### src/rtl/spi_rx_framer.sv
// -----------------------------------------------------------------------------
// spi_rx_framer
//
// SPI-slave receive framer. spi_clk, spi_mosi and spi_cs are oversampled in the
// axi_aclk domain through synchronisers. DATA_W-bit words are assembled MSB
// first in any of the four SPI modes and buffered in a first-word-fall-through
// FIFO. Each packet (a cs-low window) produces one start pulse and one end
// pulse, and its word count is latched into package_len.
//
// Parameters
//   DATA_W       bits per word (4..32)
//   FIFO_DEPTH   FIFO entries, power of two (4..256)
//   SPI_MODE     CPOL/CPHA mode 0..3 (0,3 sample rising, 1,2 sample falling)
//   SYNC_STAGES  synchroniser depth on each SPI input (2..4)
//
// Ports
//   axi_aclk           sole clock
//   axi_areset         asynchronous active-high reset
//   spi_clk/mosi/cs    raw SPI pins (cs active low)
//   rd_en              pop the head word (ignored while fifo_empty)
//   rd_data            head word, valid while !fifo_empty
//   fifo_empty/full    FIFO status
//   fifo_level         occupancy, 0..FIFO_DEPTH
//   overflow           sticky drop flag, cleared by overflow_clr (drop wins)
//   package_start_int  one-cycle pulse on packet start
//   package_end_int    one-cycle pulse on packet end
//   package_len        words of the last packet incl. dropped, saturating
//
// Build option
//   SPI_RX_PARTIAL_FLUSH_EN  when defined, a partial word left at cs rise is
//                            pushed left-aligned with zero-padded LSBs;
//                            otherwise it is discarded and not counted.
// -----------------------------------------------------------------------------
module spi_rx_framer #(
  parameter int DATA_W      = 8,
  parameter int FIFO_DEPTH  = 16,
  parameter int SPI_MODE    = 0,
  parameter int SYNC_STAGES = 2
) (
  input  logic                          axi_aclk,
  input  logic                          axi_areset,
  input  logic                          spi_clk,
  input  logic                          spi_mosi,
  input  logic                          spi_cs,
  input  logic                          rd_en,
  output logic [DATA_W-1:0]             rd_data,
  output logic                          fifo_empty,
  output logic                          fifo_full,
  output logic [$clog2(FIFO_DEPTH):0]   fifo_level,
  output logic                          overflow,
  input  logic                          overflow_clr,
  output logic                          package_start_int,
  output logic                          package_end_int,
  output logic [15:0]                   package_len
);

  localparam int   PTR_W       = $clog2(FIFO_DEPTH);
  localparam int   BC_W        = $clog2(DATA_W + 1);
  localparam int   ST_W        = $clog2(SYNC_STAGES + 1);
  localparam logic CPOL        = (SPI_MODE >= 2);
  localparam logic SAMPLE_RISE = (SPI_MODE == 0) || (SPI_MODE == 3);

  typedef enum logic [1:0] {
    WAIT_HIGH,
    IDLE,
    ACTIVE
  } state_t;

  function automatic logic [15:0] sat_inc(input logic [15:0] v);
    return (v == 16'hFFFF) ? v : v + 16'd1;
  endfunction

  // ---------------------------------------------------------------------------
  // Input synchronisers and edge detection
  // ---------------------------------------------------------------------------
  logic [SYNC_STAGES-1:0] cs_sync_q;
  logic [SYNC_STAGES-1:0] clk_sync_q;
  logic [SYNC_STAGES-1:0] mosi_sync_q;
  logic                   sclk_prev_q;
  logic                   cs_s;
  logic                   sclk_s;
  logic                   mosi_s;

  assign cs_s   = cs_sync_q[SYNC_STAGES-1];
  assign sclk_s = clk_sync_q[SYNC_STAGES-1];
  assign mosi_s = mosi_sync_q[SYNC_STAGES-1];

  always_ff @(posedge axi_aclk or posedge axi_areset) begin
    if (axi_areset) begin
      cs_sync_q   <= {SYNC_STAGES{1'b1}};
      clk_sync_q  <= {SYNC_STAGES{CPOL}};
      mosi_sync_q <= '0;
      sclk_prev_q <= CPOL;
    end else begin
      cs_sync_q   <= {cs_sync_q[SYNC_STAGES-2:0], spi_cs};
      clk_sync_q  <= {clk_sync_q[SYNC_STAGES-2:0], spi_clk};
      mosi_sync_q <= {mosi_sync_q[SYNC_STAGES-2:0], spi_mosi};
      sclk_prev_q <= sclk_s;
    end
  end

  // ---------------------------------------------------------------------------
  // Framer state
  // ---------------------------------------------------------------------------
  state_t              state_q;
  logic [ST_W-1:0]     settle_q;
  logic [DATA_W-2:0]   shift_q;      // previously received bits of the word
  logic [BC_W-1:0]     bit_cnt_q;
  logic [15:0]         word_cnt_q;
  logic                start_q;
  logic                end_q;
  logic [15:0]         len_q;
  logic                push_q;
  logic [DATA_W-1:0]   push_data_q;

  logic                sample_edge;
  logic [DATA_W-1:0]   word_d;
  logic [DATA_W-2:0]   shift_d;
  logic [BC_W-1:0]     bit_cnt_d;
  logic                word_done;
  logic [15:0]         word_cnt_d;

  // Effect of this cycle's sampling edge. Evaluated before the cs-rise
  // handling so an edge coinciding with cs rise can still finish a word.
  always_comb begin
    sample_edge = SAMPLE_RISE ? (sclk_s & ~sclk_prev_q) : (~sclk_s & sclk_prev_q);
    word_d      = {1'b0, shift_q};
    bit_cnt_d   = bit_cnt_q;
    word_done   = 1'b0;
    word_cnt_d  = word_cnt_q;
    if (state_q == ACTIVE && sample_edge) begin
      word_d = {shift_q, mosi_s};
      if (bit_cnt_q == BC_W'(DATA_W - 1)) begin
        bit_cnt_d  = '0;
        word_done  = 1'b1;
        word_cnt_d = sat_inc(word_cnt_q);
      end else begin
        bit_cnt_d = bit_cnt_q + 1'b1;
      end
    end
    shift_d = word_d[DATA_W-2:0];
  end

  always_ff @(posedge axi_aclk or posedge axi_areset) begin
    if (axi_areset) begin
      state_q     <= WAIT_HIGH;
      settle_q    <= '0;
      shift_q     <= '0;
      bit_cnt_q   <= '0;
      word_cnt_q  <= '0;
      start_q     <= 1'b0;
      end_q       <= 1'b0;
      len_q       <= '0;
      push_q      <= 1'b0;
      push_data_q <= '0;
    end else begin
      start_q <= 1'b0;
      end_q   <= 1'b0;
      push_q  <= 1'b0;
      case (state_q)
        // The synchroniser reset value of cs is 1, which says nothing about
        // the pin. Wait until the chain has been refilled from the pin before
        // trusting a high cs, so a packet in flight at reset release is skipped.
        WAIT_HIGH: begin
          if (settle_q != ST_W'(SYNC_STAGES)) begin
            settle_q <= settle_q + 1'b1;
          end else if (cs_s) begin
            state_q <= IDLE;
          end
        end
        IDLE: begin
          if (!cs_s) begin
            state_q    <= ACTIVE;
            start_q    <= 1'b1;
            bit_cnt_q  <= '0;
            word_cnt_q <= '0;
          end
        end
        ACTIVE: begin
          shift_q     <= shift_d;
          bit_cnt_q   <= bit_cnt_d;
          word_cnt_q  <= word_cnt_d;
          push_q      <= word_done;
          push_data_q <= word_d;
          if (cs_s) begin
            state_q <= IDLE;
            end_q   <= 1'b1;
            len_q   <= word_cnt_d;
`ifdef SPI_RX_PARTIAL_FLUSH_EN
            if (bit_cnt_d != '0) begin
              // Received bits sit in the low bit_cnt_d positions; move them
              // to the MSBs, zero-filling the LSBs.
              push_q      <= 1'b1;
              push_data_q <= word_d << (BC_W'(DATA_W) - bit_cnt_d);
              len_q       <= sat_inc(word_cnt_d);
            end
`endif
          end
        end
        default: state_q <= WAIT_HIGH;
      endcase
    end
  end

  assign package_start_int = start_q;
  assign package_end_int   = end_q;
  assign package_len       = len_q;

  // ---------------------------------------------------------------------------
  // FWFT FIFO with wrap-extended pointers
  // ---------------------------------------------------------------------------
  logic [DATA_W-1:0] mem [FIFO_DEPTH];
  logic [PTR_W:0]    wr_ptr_q;
  logic [PTR_W:0]    rd_ptr_q;
  logic [PTR_W:0]    wr_ptr_d;
  logic [PTR_W:0]    rd_ptr_d;
  logic [PTR_W:0]    level;
  logic [PTR_W:0]    level_after_pop;
  logic              do_pop;
  logic              do_push;
  logic              drop;
  logic [DATA_W-1:0] rd_data_q;
  logic [DATA_W-1:0] rd_data_d;
  logic              overflow_q;

  always_comb begin
    level           = wr_ptr_q - rd_ptr_q;
    do_pop          = rd_en && (level != '0);
    // A full FIFO still accepts a push when a pop frees the slot this cycle.
    do_push         = push_q && ((level != (PTR_W+1)'(FIFO_DEPTH)) || do_pop);
    drop            = push_q && !do_push;
    wr_ptr_d        = wr_ptr_q + {{PTR_W{1'b0}}, do_push};
    rd_ptr_d        = rd_ptr_q + {{PTR_W{1'b0}}, do_pop};
    level_after_pop = level - {{PTR_W{1'b0}}, do_pop};
    // Registered head word: if nothing older remains after the pop, the head
    // is the word being written now (or nothing); otherwise it is in memory.
    if (level_after_pop == '0) begin
      rd_data_d = do_push ? push_data_q : '0;
    end else begin
      rd_data_d = mem[rd_ptr_d[PTR_W-1:0]];
    end
  end

  always_ff @(posedge axi_aclk) begin
    if (do_push) begin
      mem[wr_ptr_q[PTR_W-1:0]] <= push_data_q;
    end
  end

  always_ff @(posedge axi_aclk or posedge axi_areset) begin
    if (axi_areset) begin
      wr_ptr_q   <= '0;
      rd_ptr_q   <= '0;
      rd_data_q  <= '0;
      overflow_q <= 1'b0;
    end else begin
      wr_ptr_q  <= wr_ptr_d;
      rd_ptr_q  <= rd_ptr_d;
      rd_data_q <= rd_data_d;
      if (drop) begin
        overflow_q <= 1'b1;
      end else if (overflow_clr) begin
        overflow_q <= 1'b0;
      end
    end
  end

  assign rd_data    = rd_data_q;
  assign fifo_level = level;
  assign fifo_empty = (level == '0);
  assign fifo_full  = (level == (PTR_W+1)'(FIFO_DEPTH));
  assign overflow   = overflow_q;

endmodule

### config.mk
export PLATFORM = asap7
export DESIGN_NAME = spi_rx_framer
export DESIGN_NICKNAME = d
export VERILOG_FILES = /design/src/rtl/spi_rx_framer.sv
export SDC_FILE = /design/constraint.sdc
export NUM_CORES = 1
export LEC_CHECK = 0
export BUFFER_PORTS_ARGS = -buffer_cell BUFx2_ASAP7_75t_R
export CAP_MARGIN = 20
export CORE_ASPECT_RATIO = 0.5
export CORE_MARGIN = 1.5
export CORE_UTILIZATION = 55
export CORNER = BC
export DETAILED_ROUTE_END_ITERATION = 8
export GPL_TIMING_DRIVEN = 0
export PLACE_DENSITY = 0.74
export SYNTH_ARGS = -nofsm -noshare
export SYNTH_HDL_FRONTEND = slang
export SYNTH_SLANG_ARGS = --single-unit
### constraint.sdc
# times in ps, capacitances in fF
create_clock -name axi_aclk -period 410 [get_ports axi_aclk]
set_clock_uncertainty 5 [all_clocks]
set_input_delay 82 -clock axi_aclk [delete_from_list [all_inputs] [get_ports axi_aclk]]
set_output_delay 82 -clock axi_aclk [all_outputs]
set_load 2 [all_outputs]
# After elaboration in Yosys (flattened, before gate mapping)
# Memory sizes are Yosys's and may differ from the RTL's.
# Cells that the tools add are included.
[totals]
in_bits = 7
mem_bits_rw = 128
latchBits = 0
regBits = 84
n_memories = 1
mem_bits_ro = 0
out_inout_bits = 34
[memory_table]
columns = ["memory", "depth", "word_bits", "rd", "rd_clocked_by_memory_dff", "write_ports", "line_no", "text"]
rows = [
  ["mem", 16, 8, 1, 0, 1, "212", "logic [DATA_W-1:0] mem [FIFO_DEPTH];"],
]
[op_classes]
eq_ne = 10
n_mul = 0
n_reduce_logical = 17
shift = 0
div = 0
add_sub_neg = 7
n_bitwise = 2
n_mux = 27
n_lt_le_gt_ge = 0
[op_table]
columns = ["operator", "n"]
rows = [
  ["$mux 16", 4],
  ["$pmux 16 s2", 1],
  ["$mux 8", 3],
  ["$add 16x1->16 const B", 1],
  ["$eq 16x16->1 const B", 1],
  ["$mux 4", 3],
  ["$mux 1", 11],
  ["$add 5x1->5", 2],
  ["$logic_not 5->1", 2],
  ["$pmux 4 s2", 1],
  ["$reduce_and 2->1", 4],
  ["$mux 2", 3],
  ["$ne 2x2->1 const B", 3],
  ["$pmux 2 s3", 1],
  ["$eq 5x5->1 const B", 1],
  ["$ne 5x5->1 const B", 1],
  ["$reduce_bool 5->1", 1],
  ["$sub 5x1->5", 1],
  ["$sub 5x5->5", 1],
  ["$add 4x1->4 const B", 1],
  ["$eq 4x3->1 const B", 1],
  ["$logic_and 1x1->1", 4],
  ["$reduce_bool 2->1", 2],
  ["$reduce_and 3->1", 1],
  ["other kinds (9)", 9],
]

# Depth between registers and ports, before layout
# Gate-level depths: netlist of run 1.
[logic_depth]
ltp_word = 8
ltp_mapped = 16
depth_no_buf = 13

# Worst setup path before layout of run 1
# Ideal clock, no wire load.
[synth_timing]
kind = "reg2reg"
startpoint = "register rd_ptr_q[0]"
endpoint = "register wr_ptr_q[4]"
required_ps = 390.3
synth_period_minus_slack_ps = 384.4
n_path_buf = 5
path_stages_with_launch = 16
slack_ps = 25.6
arrival_time_ps = 364.7
path_cell_list = "DFFASRHQNx1 BUFx6f INVx3 BUFx2 NAND2x1 FAx1 OA21x2 OA211x2 NOR2x1 AND5x1 OR3x1 BUFx3 OR3x1 BUFx2 BUFx2 XOR2x2"
[synth_via]
elab_chain_len = 6
[synth_rtl]
columns = ["element", "line_no", "text"]
rows = [
  ["start: declaration", "214", "logic [PTR_W:0] rd_ptr_q;"],
  ["start signal: assignment", "258", "rd_ptr_q <= rd_ptr_d;"],
  ["$sub 5x5->5 (*)", "227", "level = wr_ptr_q - rd_ptr_q;"],
  ["via fifo_level[4]", "49", "output logic [$clog2(FIFO_DEPTH):0] fifo_level,"],
  ["$reduce_bool 5->1", "228", "do_pop = rd_en && (level != '0);"],
  ["$logic_and 1x1->1", "228", ""],
  ["$logic_or 1x1->1 (*)", "230", "do_push = push_q && ((level != (PTR_W+1)'(FIFO_DEPTH)) || do_pop);"],
  ["$logic_and 1x1->1 (*)", "230", ""],
  ["$add 5x1->5 (*)", "232", "wr_ptr_d = wr_ptr_q + {{PTR_W{1'b0}}, do_push};"],
  ["via wr_ptr_d[4]", "215", "logic [PTR_W:0] wr_ptr_d;"],
  ["end signal: assignment", "257", "wr_ptr_q <= wr_ptr_d;"],
  ["end: declaration", "213", "logic [PTR_W:0] wr_ptr_q;"],
]
# Mark *: on every way through the listed nets, which the timed path passes. The rest lies on a longest branch.
# A chain may end at the register's enable or synchronous reset.

# Final worst setup path of run 1
[layout_timing]
startpoint = "register rd_ptr_q[0]"
endpoint = "register rd_data_q[4] (netlist: rd_data[4])"
[layout_via]
elab_chain_len = 7
[layout_rtl]
columns = ["element", "line_no", "text"]
rows = [
  ["parallel branches: the longest is 6 deep, another holds $mem_v2 16x8", "--", ""],
  ["$mux 8 (*)", "237", "if (level_after_pop == '0) begin"],
  ["via rd_data_d[4]", "223", "logic [DATA_W-1:0] rd_data_d;"],
  ["end signal: assignment", "259", "rd_data_q <= rd_data_d;"],
  ["end: declaration", "222", "logic [DATA_W-1:0] rd_data_q;"],
]
# Mark *: on every way through the listed nets, which the timed path passes.

==> metrics.txt, run 1 <==
number of iterations in the first detailed-routing pass=4; crit-path max FO=10; DP Area=161 sq um; PortBufs=40; vias=10,600; Synth Instances=1,123; synthesized area per cell=0.135 sq um; Max-cap violations=0; WP data arrival=452 ps; period utilisation layout=97.9%; synth top area cells=DFFHQNx1, DFFASRHQNx1, NAND2x1; drt drc=0; All-Layer GR Usage=9.88%; worst path cell trace=BUFx6f -> INVx3 -> BUFx6f -> NAND2x1 -> FAx1 -> XNOR2x2 -> XNOR2x2 -> INVx2 -> OA31x2 -> BUFx3 -> BUFx3 -> OR3x1 -> AND4x1 -> OA21x2 -> OAI22x1 -> AO221x1; io pins=41; GRT overflow=0; Slowest-stage cell, CP=DFFASRHQNx1; Final Power=2.38 mW; grt M2 use=23.4%; row cnt=43; power density of the placed cells=14,300 nW/um^2; maximum clock rate=2490 MHz; Die Y=14.7 um; static leakage=102 nW; hold_ws=12.3 ps; CTS max path bufs=3; CTS Hold Bufs=0; DIE WIDTH=26.5 um; HP Class=input port to flop; post-DP HPWL=2.36 mm; worst slew pin tran=65.6 ps; initial DRC count=244; Mapped Area=152 sq um; drt via density=7.87; fillers=1,393; critical path class=flop to flop; status=complete, no violations; Max-slew headroom=79.5%; Routed WL per cell=2.38 um; clock sink count=205; final setup vio count=0; post-synth cell types=40; depth of the CTS H-tree=1; Top Usage Layer GRT=M2; CP startpoint kind=flop; R2R Setup Slk=9 ps; max-slew violation count=0; final wirelength=3.20 mm; Worst VDD drop=6.90 mV; multi-input logic area=74.9 sq um; clock tree root buffer cell=BUFx8; Synth area leader=DFFHQNx1; min Tclk post-route=401 ps; Layout Nets=1,262; Yosys top cell area share=24.6%; commonest non-fill, non-tap cell in the layout=NAND2x1; Synth Register Bits=205; final core utilization=61.1%; area delta synth->final=9.45%; Global Route M4 Usage=2.12%; most frequent cells in the layout=NAND2x1, OA21x2, DFFHQNx1; Final Hold Vio Count=0; RD Place Congestion=0.587; post-synthesis sequential area ratio=43.8%; asr flop ratio synth=37.6%; Worst setup EP type=flop; vias in the first global route=9,483; Finished Cell Area=166 sq um; combined flip-flop and latch cell area=66.5 sq um; largest net degree at the start of global routing=33; Reg clk slew, reported paths=16 ps; Post-DRT Antenna Nets=0; WP data required=461 ps; routing usage on M3=21.0%; CTS tree=built; Inserted Clock Buffers=12; slack of the critical path=8.68 ps; Initial Util=55.8%; Post-synth top flop=DFFHQNx1; unrepaired setup endpoints after global routing=no; Yosys warnings=1; Worst-Skew Late Latency=63 ps; share of cells above drive strength 1=33.4%; Diodes inserted=0; CORE AREA=272 sq um; die area=391 sq um; global-route wire length before repair=4.98 mm; slowest stage delay, CP=43 ps; pre-CTS setup slack=-9.94 ps
[critical path, delay by kind of cell, from the launching register on]
kind	cells	cell delay (ps)
AOI/OAI and AO/OA	4	88
and+or+nand+nor	3	47
adders and majority gates	1	30
buffers and inverters	6	109
xor gates and xnor gates	2	61
DFF	1	43
[Yosys cell counts, types with 7 or more instances]
| master | number |
|---|---|
| AOI21x1 | 7 |
| AO221x1 | 8 |
| AO21x1 | 38 |
| DFFASRHQNx1 | 77 |
| OA21x2 | 163 |
| AOI211x1 | 10 |
| AND2x2 | 27 |
| AND3x1 | 16 |
| NAND2x1 | 194 |
| XNOR2x2 | 15 |
| NOR2x1 | 17 |
| OR3x1 | 125 |
| INVx1 | 80 |
| OA211x2 | 12 |
| DFFHQNx1 | 128 |
| OR2x2 | 13 |
| AO33x2 | 8 |
| OA22x2 | 15 |
| OAI22x1 | 8 |
| BUFx2 | 81 |
| AND4x1 | 32 |
[worst paths after layout]
path / startpoint / to / cells past startpoint
min in group asynchronous: axi_areset / word_cnt_q[15]$_DFFE_PP0P_ / 2
min reg2reg: mosi_sync_q[0]$_DFF_PP0_ / mosi_sync_q[1]$_DFF_PP0_ / 1
max in group asynchronous: axi_areset / cs_sync_q[0]$_DFF_PP1_ / 3
max reg2reg: rd_ptr_q[0]$_DFF_PP0_ / rd_data[4]$_DFF_PP0_ / 16
min: spi_clk / clk_sync_q[0]$_DFF_PP0_ / 1
max: rd_ptr_q[0]$_DFF_PP0_ / rd_data[4]$_DFF_PP0_ / 16
[kinds of logic after synthesis]
family / Yosys count / share of synthesized area, %
fa+ha+maj: 2 / 0.221
buf+inv: 172 / 6.92
simple gates: 436 / 25.7
xor+xnor: 21 / 2.23
flops: 205 / 43.8
other cells: 1 / 0.0288
compound gates: 286 / 21.1
[per-layer routing]
layer | share of wire, % | routed length [um]
M2 | 38 | 1230
M3 | 50 | 1610
M4 | 9.6 | 306
M5 | 1.8 | 56
M6 | 0 | 0
M7 | 0.094 | 3
[stage by stage]
stage                     instances  setup TNS [ps]
after global routing           1346               0
after global placement         1325           -52.9
after floorplan                1199               0
after detailed placement       1327           -80.9
after CTS                      1346               0
final                          1346               0
[registers in the layout, summed over array words and instances, names as in the netlist]
| register | flops |
|---|---|
| overflow | 1 |
| rd_data | 8 |
| mem | 128 |
| state_q | 2 |
| cs_sync_q | 2 |
| shift_q | 6 |
| wr_ptr_q | 5 |
| package_len | 16 |
| package_start_int | 1 |
| word_cnt_q | 16 |
| push_data_q | 2 |
| settle_q | 2 |
| mosi_sync_q | 2 |
| package_end_int | 1 |
| rd_ptr_q | 5 |
| clk_sync_q | 2 |
| push_q | 1 |
| bit_cnt_q | 4 |
| sclk_prev_q | 1 |
[layout make-up]
type                            instances  area share (%)
Clock buffer                           16            2.38
Tap cell                               86            1.51
Sequential cell                       205            40.0
Tie cell                               77            2.03
Clock inverter                          4           0.351
Inverter                               83            2.25
Multi-Input combinational cell        745            45.1
Buffer                                 84            4.00
Timing Repair Buffer                   46            2.35
[repair_timing]
| item | CTS | global route |
|---|---|---|
| setup endpoints to repair | 11 | 30 |
| setup buffers | 0 | 4 |
| gates resized for setup | 7 | 7 |
| pin swaps | 1 | 5 |
[where the power goes]
| part | switching (mW) | total (mW) | internal, mW |
|---|---|---|---|
| Combinational | 0.639 | 1.10 | 0.456 |
| Sequential | 0.0252 | 0.741 | 0.716 |
| Clock | 0.274 | 0.547 | 0.273 |
No activity file was read; power rests on OpenSTA's default activity.
==> run 2: changes to the inputs <==
--- a/config.mk
+++ b/config.mk
@@ -13,6 +13,7 @@
 export CORNER = BC
 export DETAILED_ROUTE_END_ITERATION = 8
 export GPL_TIMING_DRIVEN = 0
+export MAX_ROUTING_LAYER = M5
 export PLACE_DENSITY = 0.74
 export SYNTH_ARGS = -nofsm -noshare
 export SYNTH_HDL_FRONTEND = slang
==> metrics.txt, run 2 (synthesis gave the netlist of run 1 again) <==
CTS tree=built (unchanged); Layout Nets=1,263 (was 1,262); CTS Hold Bufs=0 (unchanged); crit-path max FO=10 (unchanged); GRT overflow=0 (unchanged); worst hold endpoint=clk_sync_q[0]$_DFF_PP0_ (unchanged); drt drc=0 (unchanged); Max-cap violations=0 (unchanged); final setup vio count=0 (unchanged); initial DRC count=262 (was 244); flip-flop count of the largest register after layout=128 (unchanged); Top Usage Layer GRT=M2 (unchanged); FF-to-FF path depth=16 (unchanged); Worst VDD drop=6.89 mV (was 6.90 mV); Final Hold Vio Count=0 (unchanged); critical path class=flop to flop (unchanged); min Tclk post-route=399 ps (was 401 ps); Reg clk slew, reported paths=16 ps (about the same); commonest non-fill, non-tap cell in the layout=NAND2x1 (unchanged); maximum clock rate=2510 MHz (was 2490 MHz); RD Place Congestion=0.656 (was 0.587); vias=10,600 (about the same); global-route wire length before repair=4.98 mm (about the same); R2R Setup Slk=11 ps (was 9 ps); final wirelength=3.19 mm (was 3.20 mm); CTS max path bufs=3 (unchanged); vias in the first global route=9,506 (was 9,483); final core utilization=61.1% (about the same); Inserted Clock Buffers=12 (unchanged); fillers=1,392 (was 1,393); Initial Util=55.8% (unchanged); drt via density=7.86 (was 7.87); clock sink count=205 (unchanged); most frequent cells in the layout=NAND2x1, OA21x2, DFFHQNx1 (unchanged); Post-DRT Antenna Nets=0 (unchanged); die area=391 sq um (unchanged); HP Class=input port to flop (unchanged); grt M2 use=23.3% (was 23.4%); Hold Startpoint=spi_clk (unchanged); setup tns final=0 ps (unchanged); power density of the placed cells=14,300 nW/um^2 (about the same); Worst setup EP type=flop (unchanged); Max-slew headroom=79.5% (about the same); share of cells above drive strength 1=33.5% (was 33.4%); WP data required=459 ps (was 461 ps); Hold Path Stages=1 (unchanged); DIE WIDTH=26.5 um (unchanged); Final Power=2.38 mW (about the same); largest net degree at the start of global routing=33 (unchanged); static leakage=102 nW (about the same); Die Y=14.7 um (unchanged); io pins=41 (unchanged); Global Route M4 Usage=2.15% (was 2.12%); Routed WL per cell=2.37 um (was 2.38 um); Critical R2R Launch=rd_ptr_q[0]$_DFF_PP0_ (unchanged); All-Layer GR Usage=12.9% (was 9.88%); CORE AREA=272 sq um (unchanged); status=complete, no violations (unchanged); period utilisation layout=97.3% (was 97.9%); Diodes inserted=0 (unchanged); WP data arrival=448 ps (was 452 ps); worst slew pin tran=65.5 ps (was 65.6 ps); unrepaired setup endpoints after global routing=no (unchanged); routing usage on M3=21.0% (about the same); Worst-Skew Late Latency=63 ps (about the same); CP startpoint kind=flop (unchanged); PortBufs=40 (unchanged); Reg2Reg Capture Point=mem[3][7]$_DFFE_PP_ (was rd_data[4]$_DFF_PP0_); row cnt=43 (unchanged); number of iterations in the first detailed-routing pass=5 (was 4); max-slew violation count=0 (unchanged); clock tree root buffer cell=BUFx8 (unchanged); post-DP HPWL=2.36 mm (unchanged); area delta synth->final=9.54% (was 9.45%); depth of the CTS H-tree=1 (unchanged)
-- run 2: metrics by stage --
step / cells / worst slack, ps / instance area (sq um) / hold WS, ps
after CTS: 1346 / 0.277 / 166 / 11.2
after global routing: 1347 / 0.690 / 166 / 9.61
after floorplan: 1199 / 25.6 / 155 / 25.8
after global placement: 1325 / -6.34 / 161 / 25.9
after detailed placement: 1327 / -10.1 / 161 / 26.1
final: 1347 / 11.3 / 166 / 12.3
-- run 2: routing by layer --
metal	wire length, um	part of all wire, %
M2	1230	39
M3	1600	50
M4	300	9.4
M5	63	2.0
M6	0	0
M7	0	0
-- run 2: worst max-delay path by stage --
stage                                from                    end  slack (ps)  depth (start not counted)
finish              rd_ptr_q[0]$_DFF_PP0_    mem[3][7]$_DFFE_PP_          11                         16
detailed placement  rd_ptr_q[0]$_DFF_PP0_   rd_data[3]$_DFF_PP0_         -10                         16
global route        rd_ptr_q[0]$_DFF_PP0_    mem[3][7]$_DFFE_PP_         0.7                         16
CTS                 rd_ptr_q[0]$_DFF_PP0_   rd_data[6]$_DFF_PP0_         0.3                         16
floorplan           rd_ptr_q[0]$_DFF_PP0_  wr_ptr_q[4]$_DFF_PP0_          26                         15
global placement    rd_ptr_q[0]$_DFF_PP0_   rd_data[6]$_DFF_PP0_          -6                         16
-- run 2: what timing repair did --
action	4_1_cts	5_1_grt
pin swaps	1	5
gates resized for setup	7	9
cloned	0	0
endpoints found under the setup margin	11	30
setup buffers	0	4
-- run 2: worst max-delay path, stage by stage, from the launching register on --
cell and delay (ps):
DFFASRHQNx1 42, BUFx6f 18, INVx3 13, BUFx6f 18, NAND2x1 11, FAx1 30, OA21x2 22, OA211x2 23
NOR2x1 21, AND5x2 34, OR3x1 22, BUFx3 20, OR3x1 23, BUFx2 24, BUFx2 29, NAND2x1 11
OA21x2 16
-- run 2: cell type report --
type / count / area [sq um] / area share [%]
clock buffer: 16 / 3.95 / 2.38
tap: 86 / 2.51 / 1.51
clock inverter: 4 / 0.583 / 0.351
sequential: 205 / 66.5 / 40.0
multi-input combinational: 745 / 74.9 / 45.1
tie: 77 / 3.37 / 2.03
buffer: 85 / 6.78 / 4.08
inverter: 83 / 3.75 / 2.25
timing repair buffer: 46 / 3.91 / 2.35
-- run 2: report_power, final --
part,switching (mW),internal [mW]
combinational,0.638,0.457
clock,0.274,0.273
sequential,0.0251,0.716
==> run 3: changes to the inputs <==
==> constraint.sdc (replaced) <==
# times in ps, capacitances in fF
create_clock -name axi_aclk -period 510 [get_ports axi_aclk]
set_clock_uncertainty 5 [all_clocks]
set_input_delay 102 -clock axi_aclk [delete_from_list [all_inputs] [get_ports axi_aclk]]
set_output_delay 102 -clock axi_aclk [all_outputs]
set_load 2 [all_outputs]
==> metrics.txt, run 3 (synthesis gave the netlist of run 1 again) <==
slowest stage delay, CP=42 ps (about the same); R2R Setup Slk=83 ps (was 11 ps); critical path class=flop to flop (unchanged); global-route wire length before repair=4.99 mm (was 4.98 mm); Finished Layout Cells=1,347 (unchanged); worst slew pin tran=65.3 ps (was 65.5 ps); Largest delay share family, worst path=buffers and inverters (was simple AND/OR/NAND/NOR gates); Worst-Skew Late Latency=63 ps (about the same); CTS Hold Bufs=0 (unchanged); Critical R2R Launch=rd_ptr_q[0]$_DFF_PP0_ (unchanged); Layout Nets=1,263 (unchanged); drt via density=7.87 (was 7.86); static leakage=102 nW (about the same); DIE WIDTH=26.5 um (unchanged); number of iterations in the first detailed-routing pass=6 (was 5); area delta synth->final=9.18% (was 9.54%); Slowest-stage cell, CP=DFFASRHQNx1 (unchanged); Routed WL per cell=2.39 um (was 2.37 um); Worst setup EP type=flop (unchanged); unrepaired setup endpoints after global routing=no (unchanged); Inst Count DP=1,327 (unchanged); Hold Startpoint=mosi_sync_q[0]$_DFF_PP0_ (was spi_clk); largest net degree at the start of global routing=33 (unchanged); PortBufs=40 (unchanged); power density of the placed cells=11,400 nW/um^2 (was 14,300 nW/um^2); CP startpoint kind=flop (unchanged); Inserted Clock Buffers=12 (unchanged); status=complete, no violations (unchanged); most frequent cells in the layout=NAND2x1, OA21x2, DFFHQNx1 (unchanged); drt drc=0 (unchanged); GRT overflow=0 (unchanged); max-slew violation count=0 (unchanged); CTS-repair resized insts=0 (was 7); post-DP HPWL=2.36 mm (unchanged); Max-cap violations=0 (unchanged); All-Layer GR Usage=12.9% (about the same); fillers=1,396 (was 1,392); Final Hold Vio Count=0 (unchanged); maximum clock rate=2340 MHz (was 2510 MHz); CTS tree=built (unchanged); RD Place Congestion=0.656 (unchanged); Max-slew headroom=79.6% (was 79.5%); vias=10,600 (about the same); Crit path top cell by count=BUFx2; pre-CTS setup slack=89.9 ps (was -10.1 ps); Worst Setup SP=rd_ptr_q[0]$_DFF_PP0_ (unchanged); multi-input logic area=74.8 sq um (was 74.9 sq um); period utilisation layout=83.8% (was 97.3%); worst path bufs/invs=6 (unchanged); min Tclk post-route=427 ps (was 399 ps); WP data arrival=469 ps (was 448 ps); clock sink count=205 (unchanged); CTS max path bufs=3 (unchanged); initial DRC count=265 (was 262); row cnt=43 (unchanged); depth of the CTS H-tree=1 (unchanged); io pins=41 (unchanged); HP Class=flop to flop (was input port to flop); share of cells above drive strength 1=33.1% (was 33.5%); Initial Util=55.8% (unchanged); final setup vio count=0 (unchanged); crit-path max FO=10 (unchanged); final wirelength=3.22 mm (was 3.19 mm); setup tns final=0 ps (unchanged); flip-flop count of the largest register after layout=128 (unchanged); CORE AREA=272 sq um (unchanged); setup bufs post-CTS=0 (unchanged); final core utilization=60.9% (was 61.1%); commonest non-fill, non-tap cell in the layout=NAND2x1 (unchanged); Post-DRT Antenna Nets=0 (unchanged); WP data required=552 ps (was 459 ps); clock tree root buffer cell=BUFx8 (unchanged); combined flip-flop and latch cell area=66.5 sq um (unchanged); Worst VDD drop=5.46 mV (was 6.89 mV); Die Y=14.7 um (unchanged); Reg clk slew, reported paths=14 ps (was 16 ps); worst path cell trace=BUFx6f -> INVx3 -> BUFx2 -> NAND2x1 -> FAx1 -> XNOR2x2 -> XNOR2x2 -> INVx1 -> OA31x2 -> NAND2x1 -> BUFx2 -> BUFx2 -> OA22x2 -> OA21x2 -> OAI22x1 -> AO221x1 (was BUFx6f -> INVx3 -> BUFx6f -> NAND2x1 -> FAx1 -> OA21x2 -> OA211x2 -> NOR2x1 -> AND5x2 -> OR3x1 -> BUFx3 -> OR3x1 -> BUFx2 -> BUFx2 -> NAND2x1 -> OA21x2); Diodes inserted=0 (unchanged); vias in the first global route=9,514 (was 9,506); hold_ws=22.4 ps (was 12.3 ps); slack of the critical path=82.7 ps (was 11.3 ps); die area=391 sq um (unchanged)
==> run 3: cell count changes in the layout (fill, tap and decap cells not counted) <==
cell    previous run  this run
AND5x1             0         1
AND3x1            15        16
AND3x2             1         0
BUFx2            114       124
INVx1             77        79
BUFx3              9         4
INVx2              4         2
BUFx6f             4         3
BUFx4f             5         1
AND5x2             1         0
==> run 3: power breakdown <==
group	internal, mW	switching (mW)	leakage [nW]
clock	0.219	0.221	4.18
sequential	0.575	0.0202	29.0
combinational	0.350	0.505	68.7
==> run 3: worst paths after layout <==
check                                              end  cells past startpoint
setup / recovery                  rd_data[2]$_DFF_PP0_                     16
hold / removal                mosi_sync_q[1]$_DFF_PP0_                      1
setup reg to reg                  rd_data[2]$_DFF_PP0_                     16
hold reg to reg               mosi_sync_q[1]$_DFF_PP0_                      1
max in group asynchronous       cs_sync_q[0]$_DFF_PP1_                      3
min in group asynchronous  package_len[15]$_DFFE_PP0P_                      2
==> run 3: layout make-up <==
type	count	area share, %
Timing Repair Buffer	42	2.15
Tie cell	77	2.03
Tap cell	86	1.51
Buffer	89	4.11
Sequential cell	205	40.1
Clock inverter	4	0.352
Inverter	83	2.24
Multi-Input combinational cell	745	45.1
Clock buffer	16	2.38
==> run 3: worst reg2reg max path, stage by stage (launching register included) <==
cell and delay (ps):
DFFASRHQNx1 42, BUFx6f 18, INVx3 13, BUFx2 29, NAND2x1 13, FAx1 31
XNOR2x2 30, XNOR2x2 32, INVx1 17, OA31x2 36, NAND2x1 15, BUFx2 27
BUFx2 31, OA22x2 25, OA21x2 14, OAI22x1 14, AO221x1 21
==> run 3: through the flow <==
stage / cell area (sq um) / power (mW)
CTS: 166 / 1.89
floorplan: 155 / 1.31
finish: 166 / 1.89
global route: 166 / 1.95
global placement: 161 / 1.46
detailed placement: 161 / 1.46
==> run 3: metal layers <==
layer / GRT usage [%] / up-vias / wire [um]
M7: - / - / 0
M5: 1.30 / 0 / 70
M6: - / 0 / 0
M2: 23.4 / 5834 / 1210
M4: 2.15 / 78 / 333
M3: 21.0 / 679 / 1610
M1: - / 4007 / -
